File: config.mk
export PLATFORM = asap7
export DESIGN_NAME = mem_stage
export DESIGN_NICKNAME = d
export VERILOG_FILES = /design/src/rtl/mem_stage.sv
export SDC_FILE = /design/constraint.sdc
export NUM_CORES = 1
export LEC_CHECK = 0
export BUFFER_PORTS_ARGS = -buffer_cell BUFx2_ASAP7_75t_R
export CAP_MARGIN = 15
export CORE_UTILIZATION = 50
export CORNER = BC
export DETAILED_ROUTE_END_ITERATION = 6
export PLACE_DENSITY = 0.95
export SLEW_MARGIN = 20
export SYNTH_ARGS = -nofsm -noshare
export SYNTH_HDL_FRONTEND = slang
export SYNTH_SLANG_ARGS = --single-unit
File: constraint.sdc
# times in ps, capacitances in fF
create_clock -name clk -period 310 [get_ports clk]
set_clock_uncertainty 15 [all_clocks]
set_input_delay 15.5 -clock clk [delete_from_list [all_inputs] [get_ports clk]]
set_output_delay 15.5 -clock clk [all_outputs]
set_load 10 [all_outputs]
File: src/rtl/mem_stage.sv
// ----------------------------------------------------------------------------
// mem_stage -- byte-serial memory access stage.
//
// Splits LB/LH/LW/LBU/LHU/SB/SH/SW into single-byte transfers on a narrow
// byte bus. It holds the pipeline with stallreq until every byte has been
// acknowledged. Non-memory ops pass straight through, with no added latency.
//
// Ports
//   clk, rst            rising-edge clock, asynchronous active-high reset
//   rdy                 global enable; low freezes all state, mem_ack ignored
//   stall[5:0]          stall vector; only stall[3] (EX/MEM hold) is used
//   ex_wd/ex_wreg/ex_wdata         destination address/enable/ALU result
//   ex_mem_op           0 none,1 LB,2 LH,3 LW,4 LBU,5 LHU,6 SB,7 SH,8 SW
//                       (9-15 behave as none)
//   ex_mem_addr         byte address of the first byte (no alignment needed)
//   ex_store_data       store data, little-endian
//   mac_wd/mac_wreg/mac_wdata      write-back address/enable/data
//   stallreq            stall request to the stall controller
//   mem_req/mem_we/mem_addr/mem_dout   byte request, write flag, address, data
//   mem_din/mem_ack     read byte and its one-cycle completion pulse
//
// Optional feature (macro MEM_PERF_CNT_EN):
//   perf_stall_cycles   32-bit wrapping count of cycles with stallreq && rdy
// ----------------------------------------------------------------------------
module mem_stage (
    input  logic        clk,
    input  logic        rst,
    input  logic        rdy,
    input  logic [5:0]  stall,
    input  logic [4:0]  ex_wd,
    input  logic        ex_wreg,
    input  logic [31:0] ex_wdata,
    input  logic [3:0]  ex_mem_op,
    input  logic [31:0] ex_mem_addr,
    input  logic [31:0] ex_store_data,
    output logic [4:0]  mac_wd,
    output logic        mac_wreg,
    output logic [31:0] mac_wdata,
    output logic        stallreq,
    output logic        mem_req,
    output logic        mem_we,
    output logic [31:0] mem_addr,
    output logic [7:0]  mem_dout,
    input  logic [7:0]  mem_din,
`ifdef MEM_PERF_CNT_EN
    output logic [31:0] perf_stall_cycles,
`endif
    input  logic        mem_ack
);

    typedef enum logic [1:0] {IDLE, BUSY, DONE} state_t;

    state_t      state_q, state_d;
    logic [1:0]  cnt_q, cnt_d;
    logic [31:0] ld_buf_q, ld_buf_d;

    logic        is_mem;
    logic        is_store;
    logic [1:0]  last_cnt;
    logic [4:0]  byte_sh;
    logic [31:0] store_shift;

    // Only the EX/MEM hold bit of the stall vector matters here.
    logic unused_stall_bits;
    assign unused_stall_bits = ^{stall[5:4], stall[2:0]};

    // Sign- or zero-extend the assembled load buffer according to the op.
    function automatic logic [31:0] extend_load(input logic [3:0] op, input logic [31:0] b);
        case (op)
            4'd1:    extend_load = {{24{b[7]}}, b[7:0]};
            4'd2:    extend_load = {{16{b[15]}}, b[15:0]};
            4'd4:    extend_load = {24'd0, b[7:0]};
            4'd5:    extend_load = {16'd0, b[15:0]};
            default: extend_load = b;
        endcase
    endfunction

    always_comb begin
        is_mem   = (ex_mem_op >= 4'd1) && (ex_mem_op <= 4'd8);
        is_store = (ex_mem_op >= 4'd6) && (ex_mem_op <= 4'd8);
        case (ex_mem_op)
            4'd2, 4'd5, 4'd7: last_cnt = 2'd1;
            4'd3, 4'd8:       last_cnt = 2'd3;
            default:          last_cnt = 2'd0;
        endcase
        byte_sh     = {cnt_q, 3'b000};
        store_shift = ex_store_data >> byte_sh;
    end

    always_comb begin
        state_d   = state_q;
        cnt_d     = cnt_q;
        ld_buf_d  = ld_buf_q;
        mac_wd    = ex_wd;
        mac_wreg  = ex_wreg;
        mac_wdata = ex_wdata;
        stallreq  = 1'b0;
        mem_req   = 1'b0;
        mem_we    = 1'b0;
        mem_addr  = 32'd0;
        mem_dout  = 8'd0;

        case (state_q)
            IDLE: begin
                if (is_mem) begin
                    stallreq = 1'b1;
                    mac_wreg = 1'b0;
                    if (rdy) begin
                        cnt_d   = 2'd0;
                        state_d = BUSY;
                    end
                end
            end
            BUSY: begin
                mem_req  = 1'b1;
                mem_we   = is_store;
                mem_addr = ex_mem_addr + {30'd0, cnt_q};
                mem_dout = store_shift[7:0];
                stallreq = 1'b1;
                mac_wreg = 1'b0;
                if (rdy && mem_ack) begin
                    if (!is_store) begin
                        ld_buf_d = (ld_buf_q & ~(32'h0000_00FF << byte_sh))
                                 | ({24'd0, mem_din} << byte_sh);
                    end
                    cnt_d = cnt_q + 2'd1;
                    if (cnt_q == last_cnt) begin
                        state_d = DONE;
                    end
                end
            end
            DONE: begin
                if (is_store) begin
                    mac_wreg  = 1'b0;
                    mac_wdata = 32'd0;
                end else begin
                    mac_wdata = extend_load(ex_mem_op, ld_buf_q);
                end
                // Leaving only when the hold is released keeps a held
                // instruction from being issued to memory a second time.
                if (rdy && !stall[3]) begin
                    state_d = IDLE;
                end
            end
            default: state_d = IDLE;
        endcase

        // Outputs are quiet for the whole time reset is asserted.
        if (rst) begin
            mac_wd    = 5'd0;
            mac_wreg  = 1'b0;
            mac_wdata = 32'd0;
            stallreq  = 1'b0;
            mem_req   = 1'b0;
            mem_we    = 1'b0;
            mem_addr  = 32'd0;
            mem_dout  = 8'd0;
        end
    end

    always_ff @(posedge clk or posedge rst) begin
        if (rst) begin
            state_q  <= IDLE;
            cnt_q    <= 2'd0;
            ld_buf_q <= 32'd0;
        end else begin
            state_q  <= state_d;
            cnt_q    <= cnt_d;
            ld_buf_q <= ld_buf_d;
        end
    end

`ifdef MEM_PERF_CNT_EN
    logic [31:0] perf_q, perf_d;

    always_comb begin
        perf_d = perf_q;
        if (stallreq && rdy) begin
            perf_d = perf_q + 32'd1;
        end
    end

    always_ff @(posedge clk or posedge rst) begin
        if (rst) begin
            perf_q <= 32'd0;
        end else begin
            perf_q <= perf_d;
        end
    end

    assign perf_stall_cycles = perf_q;
`endif

endmodule

==> flow_metrics.tcl, run 1 <==
set metrics [dict create \
    worst_slew_pin_slew_ps 132 \
    top_level_ports 205 \
    rr_endpoint "ld_buf_q[22]$_DFFE_PP0P_" \
    setup_violations 5 \
    crit_arrival_ps 284 \
    avgSynthCellArea_sq_um 0.121 \
    ys_ff_latch 36 \
    routedWlPerCell_microns 2.15 \
    cts_buffers 5 \
    core_sq_um 112 \
    yosysTopAreaCell "DFFASRHQNx1" \
    cts_sinks 36 \
    power_frac_seq 0.248 \
    dr_wl_m3_microns 865 \
    dr.pass1.iters 4 \
    regArea_sq_um 13.6 \
    grt_max_degree 67 \
    netlist_instances 470 \
    finalMaxSlewViolations 0 \
    p_switching_mw 0.729 \
    grt_pass1_wl_microns 2510 \
    p_int_mw 0.837 \
    cp-start-kind "register" \
    holdPathEnd "ld_buf_q[15]$_DFFE_PP0P_" \
    drive_gt1_frac 0.570 \
    powerDensity_nw_per_um2 19800 \
    p_comb_frac 0.671 \
    crit_path_end_kind "output port" \
    die-area_sq_um 161 \
    min_period_ps 315 \
    rrSetupSlack_ps 48 \
    worstReg2RegStart "state_q[0]$_DFFE_PP0P_" \
    worstPathRequired_ps 280 \
    whs_ps 0.952 \
    cts_buffer_depth 2 \
    path_max_fanout 4 \
    vias 5632 \
    synth_area_leaders "DFFASRHQNx1, AND2x2, OA21x2, OAI21x1, NAND2x1" \
    num_antenna_cells 0 \
    syn_area_sq_um 57.0 \
    ys_types 39 \
    vdd_ir_drop_max_v 0.00831 \
    routedLengthm2_microns 482 \
    rsz0062_at_grt "true" \
    drt-vias-per-instance 7.14 \
    hp-start "mem_din[7]" \
    placementRows 39 \
    synth_top_area_share 0.239 \
    postRouteAntennaNets 0 \
    route.m4.wl_microns 210 \
    grt_use_total 0.116 \
    yosys_warnings 1 \
    drv_cap 0 \
    portBuffers 199 \
    synth-seq-area-share 0.239 \
    status "finished, violations left" \
    grt_pass1_vias 5376 \
    failed_checks "negative setup slack" \
    cts_tree "built" \
    place_congestion 0.565 \
    power_mw 1.57 \
    multi_input_area_sq_um 39.9 \
    path_clk_slew_ps 16 \
    die_w_microns 12.7 \
    reg2reg_depth 5 \
    fin_ws_ps -4.65 \
    initial_utilization 0.509 \
    htree_num_levels 2 \
    initialDrtViolationCount 154 \
    switching_share 0.466 \
    hold_viol 0 \
    crit_type "register to output port" \
    cts_root_buffer "BUFx4" \
    final_core_util 0.705 \
    synthArstFlopShare 1.00 \
    die_y_microns 12.7 \
    wl_microns 1700 \
    nNetsFinal 836 \
    maxSlewHeadroom 0.588 \
    hold_class "input pin to register" \
    syn2layout_area_growth_pct 38.5 \
    stdcell_count 789 \
    whs_path_depth 4 \
    drc 0 \
    p_leak_nw 48.2 \
    synth_ff_type "DFFASRHQNx1" \
    clk_latency_ps 41 \
    grt_overflow_total 0 \
    finalCritPeriodShare 1.01 \
    hpwl_microns 1210 \
    power.share.clock 0.080 \
    placedCellCount 754 \
    fillCellCount 504 \
    fmax_ghz 3.18 \
]
-- cells in the final DEF (no fill, tap or decap), types with 9 or more instances in the layout --
cell type	Yosys	layout
OA211x2	10	10
OAI21x1	28	28
BUFx2	25	196
INVx1	29	29
AOI21x1	9	9
AO21x1	21	21
BUFx3	8	18
DFFASRHQNx1	36	36
NAND2x1	34	33
OA21x2	35	35
AND4x1	13	13
AND3x1	18	16
XOR2x2	15	15
OR3x1	32	32
BUFx6f	5	22
AO32x1	16	16
TIEHIx1	1	36
AND2x2	63	62
OR2x2	12	12
-- critical path, stage by stage (launching register included) --
cell and delay [ps]:
DFFASRHQNx1 44, INVx1 13, NAND2x1 9, INVx1 10, FAx1 17, INVx1 23, BUFx3 20, AND3x2 25
AND3x1 23, XOR2x2 26, AND2x2 15, BUFx6f 16
-- state kept, by name (all words and copies together) (netlist names) --
name,cells
cnt_q,2
ld_buf_q,32
state_q,2
-- per-layer routing --
metal,part of all wire,GRT usage,up-vias
M2,0.28,0.233,2851
M5,0.083,0.0520,0
M6,0,0,0
M3,0.51,0.250,546
M4,0.12,0.0304,153
M7,0,0,-
M1,-,-,2082
-- power by group through the flow --
stage / sequential (mW) / clock, mW / combinational (mW)
finish: 0.389 / 0.126 / 1.05
global route: 0.394 / 0.130 / 1.08
CTS: 0.388 / 0.125 / 1.02
detailed placement: 0.392 / 0 / 0.987
global placement: 0.389 / 0 / 0.974
floorplan: 0.378 / 0 / 0.844
-- cell type report --
| cell class | count | area share |
|---|---|---|
| Tie cell | 36 | 0.0199 |
| Inverter | 31 | 0.0175 |
| Sequential cell | 36 | 0.173 |
| Timing Repair Buffer | 237 | 0.245 |
| Clock buffer | 7 | 0.0109 |
| Multi-Input combinational cell | 364 | 0.505 |
| Tap cell | 78 | 0.0288 |
-- worst max-delay path by stage --
stage | start | endpoint | slack [ps] | cells after the start
global placement | cnt_q[0]$_DFFE_PP0P_ | mem_addr[29] | 30 | 10
floorplan | cnt_q[1]$_DFFE_PP0P_ | mem_addr[23] | 24 | 10
detailed placement | cnt_q[0]$_DFFE_PP0P_ | mem_addr[30] | 27 | 10
CTS | cnt_q[0]$_DFFE_PP0P_ | mem_addr[12] | -7 | 11
finish | cnt_q[0]$_DFFE_PP0P_ | mem_addr[7] | -5 | 11
global route | cnt_q[0]$_DFFE_PP0P_ | mem_addr[12] | -14 | 11
-- per-stage QoR --
step | TNS [ps] | area (sq um) | setup WS [ps]
final | -17.1 | 79.0 | -4.65
after global routing | -136 | 79.0 | -14.4
after CTS | -19.5 | 77.0 | -6.64
after detailed placement | 0 | 72.7 | 26.8
after global placement | 0 | 72.7 | 30.0
after floorplan | 0 | 58.6 | 23.5
-- Yosys cell counts, drive strengths merged (2+ instances only) --
| master | n |
|---|---|
| AO21 | 21 |
| INV | 31 |
| AND4 | 13 |
| AND3 | 18 |
| OA211 | 10 |
| AO22 | 8 |
| BUF | 40 |
| OA21 | 35 |
| AND5 | 9 |
| NAND2 | 34 |
| AOI21 | 9 |
| XNOR2 | 7 |
| NAND3 | 2 |
| OAI21 | 28 |
| OR5 | 3 |
| XOR2 | 22 |
| DFFASRHQN | 36 |
| NOR3 | 2 |
| AND2 | 63 |
| NOR2 | 10 |
| AO32 | 16 |
| OR2 | 13 |
| OR3 | 33 |
-- repair_timing --
| item | 4_1_cts | 5_1_grt |
|---|---|---|
| setup buffers | 3 | 2 |
| cloned | 2 | 0 |
| setup endpoints to repair | 19 | 25 |
| pin swaps | 13 | 27 |
| gates resized for setup | 40 | 39 |
| hold buffers | 21 | 0 |
| endpoints found under the hold margin | 36 | 0 |
-- logic make-up after synthesis --
family / synth area share
compound gates: 0.253
xor+xnor: 0.0834
fa+ha+maj: 0.00588
buf+inv: 0.0905
flops: 0.239
other cells: 0.000767
simple gates: 0.327
(Power assumes the default switching activity.)
==> run 2: changes to the inputs <==
--- a/config.mk
+++ b/config.mk
@@ -11,6 +11,7 @@
 export CORNER = BC
 export DETAILED_ROUTE_END_ITERATION = 6
 export PLACE_DENSITY = 0.95
+export SKIP_LAST_GASP = 1
 export SLEW_MARGIN = 20
 export SYNTH_ARGS = -nofsm -noshare
 export SYNTH_HDL_FRONTEND = slang
==> flow_metrics.tcl, run 2 (same netlist as run 1, synthesis figures left out) <==
set metrics [dict create \
    status "finished, violations left" \
    failed_checks "negative setup slack" \
    grt_use_total 0.116 \
    reg2reg_depth 5 \
    hold_viol 0 \
    grt_overflow_total 0 \
    vias 5708 \
    fmax_ghz 3.18 \
    worstPathRequired_ps 280 \
    clk_latency_ps 41 \
    crit_path_end_kind "output port" \
    p_comb_frac 0.672 \
    num_antenna_cells 0 \
    largest_reg_flops 32 \
    p_int_mw 0.840 \
    top_level_ports 205 \
    fin_ws_ps -4.61 \
    crit_chain "INVx1 > NAND2x1 > INVx1 > FAx1 > INVx1 > BUFx3 > AND5x2 > AND4x1 > XOR2x1 > AND2x2 > BUFx6f" \
    die_y_microns 12.7 \
    die_w_microns 12.7 \
    crit_arrival_ps 284 \
    fillCellCount 513 \
    rsz0062_at_grt "true" \
    regArea_sq_um 13.6 \
    wl_microns 1700 \
    core_sq_um 112 \
    stdcell_count 790 \
    worst_slew_pin_slew_ps 132 \
    finalMaxSlewViolations 0 \
    setup_violations 3 \
    portBuffers 199 \
    multi_input_area_sq_um 39.6 \
    dr.pass1.iters 3 \
    p_switching_mw 0.730 \
    rr_endpoint "ld_buf_q[22]$_DFFE_PP0P_" \
    syn2layout_area_growth_pct 38.2 \
    path_max_fanout 8 \
    cts_buffers 5 \
    power_frac_seq 0.248 \
    placementRows 39 \
    drv_cap 0 \
    postRouteAntennaNets 0 \
    cp-start-kind "register" \
    most-common-layout-cells "BUFx2, AND2x2, DFFASRHQNx1, TIEHIx1, OA21x2" \
    grt_pass1_wl_microns 2510 \
    maxSlewHeadroom 0.588 \
    initialDrtViolationCount 178 \
    p_leak_nw 48.2 \
    cts_sinks 36 \
    cts_root_buffer "BUFx4" \
    drive_gt1_frac 0.567 \
    initial_utilization 0.509 \
    switching_share 0.465 \
    powerDensity_nw_per_um2 19900 \
    min_period_ps 315 \
    cts_buffer_depth 2 \
    hpwl_microns 1210 \
    crit_type "register to output port" \
    hp-start "mem_din[7]" \
    grt_pass1_vias 5370 \
    place_congestion 0.565 \
    holdPathEnd "ld_buf_q[15]$_DFFE_PP0P_" \
    worstReg2RegStart "state_q[0]$_DFFE_PP0P_" \
    crit_top_cell "INVx1" \
    die-area_sq_um 161 \
    drt-vias-per-instance 7.23 \
    final_common_cell "BUFx2" \
    rrSetupSlack_ps 48 \
    cp_slowest_cell "DFFASRHQNx1" \
    nNetsFinal 837 \
    whs_path_depth 4 \
    max_stage_delay_ps 44 \
    placedCellCount 754 \
    path_clk_slew_ps 16 \
    htree_num_levels 2 \
    routedWlPerCell_microns 2.15 \
    power.share.clock 0.080 \
    reg_top3 "ld_buf_q (32), cnt_q (2), state_q (2)" \
    whs_ps 1.04 \
    largest-register "ld_buf_q" \
    cts_tree "built" \
    grt_max_degree 67 \
    hold_class "input pin to register" \
    drc 0 \
    finalCritPeriodShare 1.01 \
    vdd_ir_drop_max_v 0.00879 \
]
[run 2: metal layers]
layer | global-route usage | routed length [microns]
M7 | 0 | 0
M6 | 0 | 0
M5 | 0.0520 | 138
M4 | 0.0309 | 220
M3 | 0.246 | 860
M2 | 0.237 | 478
[run 2: power by group through the flow]
stage                     Clock [mW]  Sequential, mW  Combinational, mW
after global routing           0.130           0.394               1.09
after detailed placement           0           0.392              0.987
after CTS                      0.125           0.388               1.02
final                          0.126           0.389               1.06
after global placement             0           0.389              0.974
after floorplan                    0           0.378              0.844
[run 2: cell type report]
type / count / share of cell area
clock buffers: 7 / 0.0109
inverters: 31 / 0.0176
multi-input cells: 364 / 0.502
flip-flops and latches: 36 / 0.173
well taps: 78 / 0.0289
tie cells: 36 / 0.0200
repair buffers: 238 / 0.247
[run 2: worst max-delay path by stage]
stage | startpoint | to | slack (ps) | cells after the start
global placement | cnt_q[0]$_DFFE_PP0P_ | mem_addr[29] | 30 | 10
floorplan | cnt_q[1]$_DFFE_PP0P_ | mem_addr[23] | 24 | 10
finish | cnt_q[0]$_DFFE_PP0P_ | mem_addr[23] | -5 | 11
CTS | cnt_q[0]$_DFFE_PP0P_ | mem_addr[12] | -7 | 11
detailed placement | cnt_q[0]$_DFFE_PP0P_ | mem_addr[30] | 27 | 10
global route | cnt_q[0]$_DFFE_PP0P_ | mem_addr[23] | -16 | 11
[run 2: repair_timing]
| item | in CTS | in global routing |
|---|---|---|
| hold endpoints to repair | 36 | 0 |
| setup buffers | 3 | 3 |
| endpoints found under the setup margin | 19 | 25 |
| resized for setup | 35 | 44 |
| hold buffers | 21 | 0 |
| gates cloned | 2 | 0 |
| pin swaps | 12 | 26 |
[run 2: metrics by stage]
| step | util | area [sq um] | total power [mW] | setup slack, ps | setup TNS [ps] |
|---|---|---|---|---|---|
| finish | 0.704 | 78.8 | 1.57 | -4.61 | -6.71 |
| floorplan | - | 58.6 | 1.22 | 23.5 | 0 |
| CTS | 0.685 | 76.7 | 1.53 | -6.64 | -29.8 |
| global route | 0.704 | 78.8 | 1.61 | -16.1 | -137 |
| global placement | 0.649 | 72.7 | 1.36 | 30.0 | 0 |
| detailed placement | 0.649 | 72.7 | 1.38 | 26.8 | 0 |
[run 2: critical path: cells and delay by family, from the launching register on]
| family | cells | cell delay (ps) |
|---|---|---|
| and+or+nand+nor | 4 | 89 |
| buffers and inverters | 5 | 73 |
| xor gates and xnor gates | 1 | 17 |
| adders and majority gates | 1 | 17 |
| DFF | 1 | 44 |
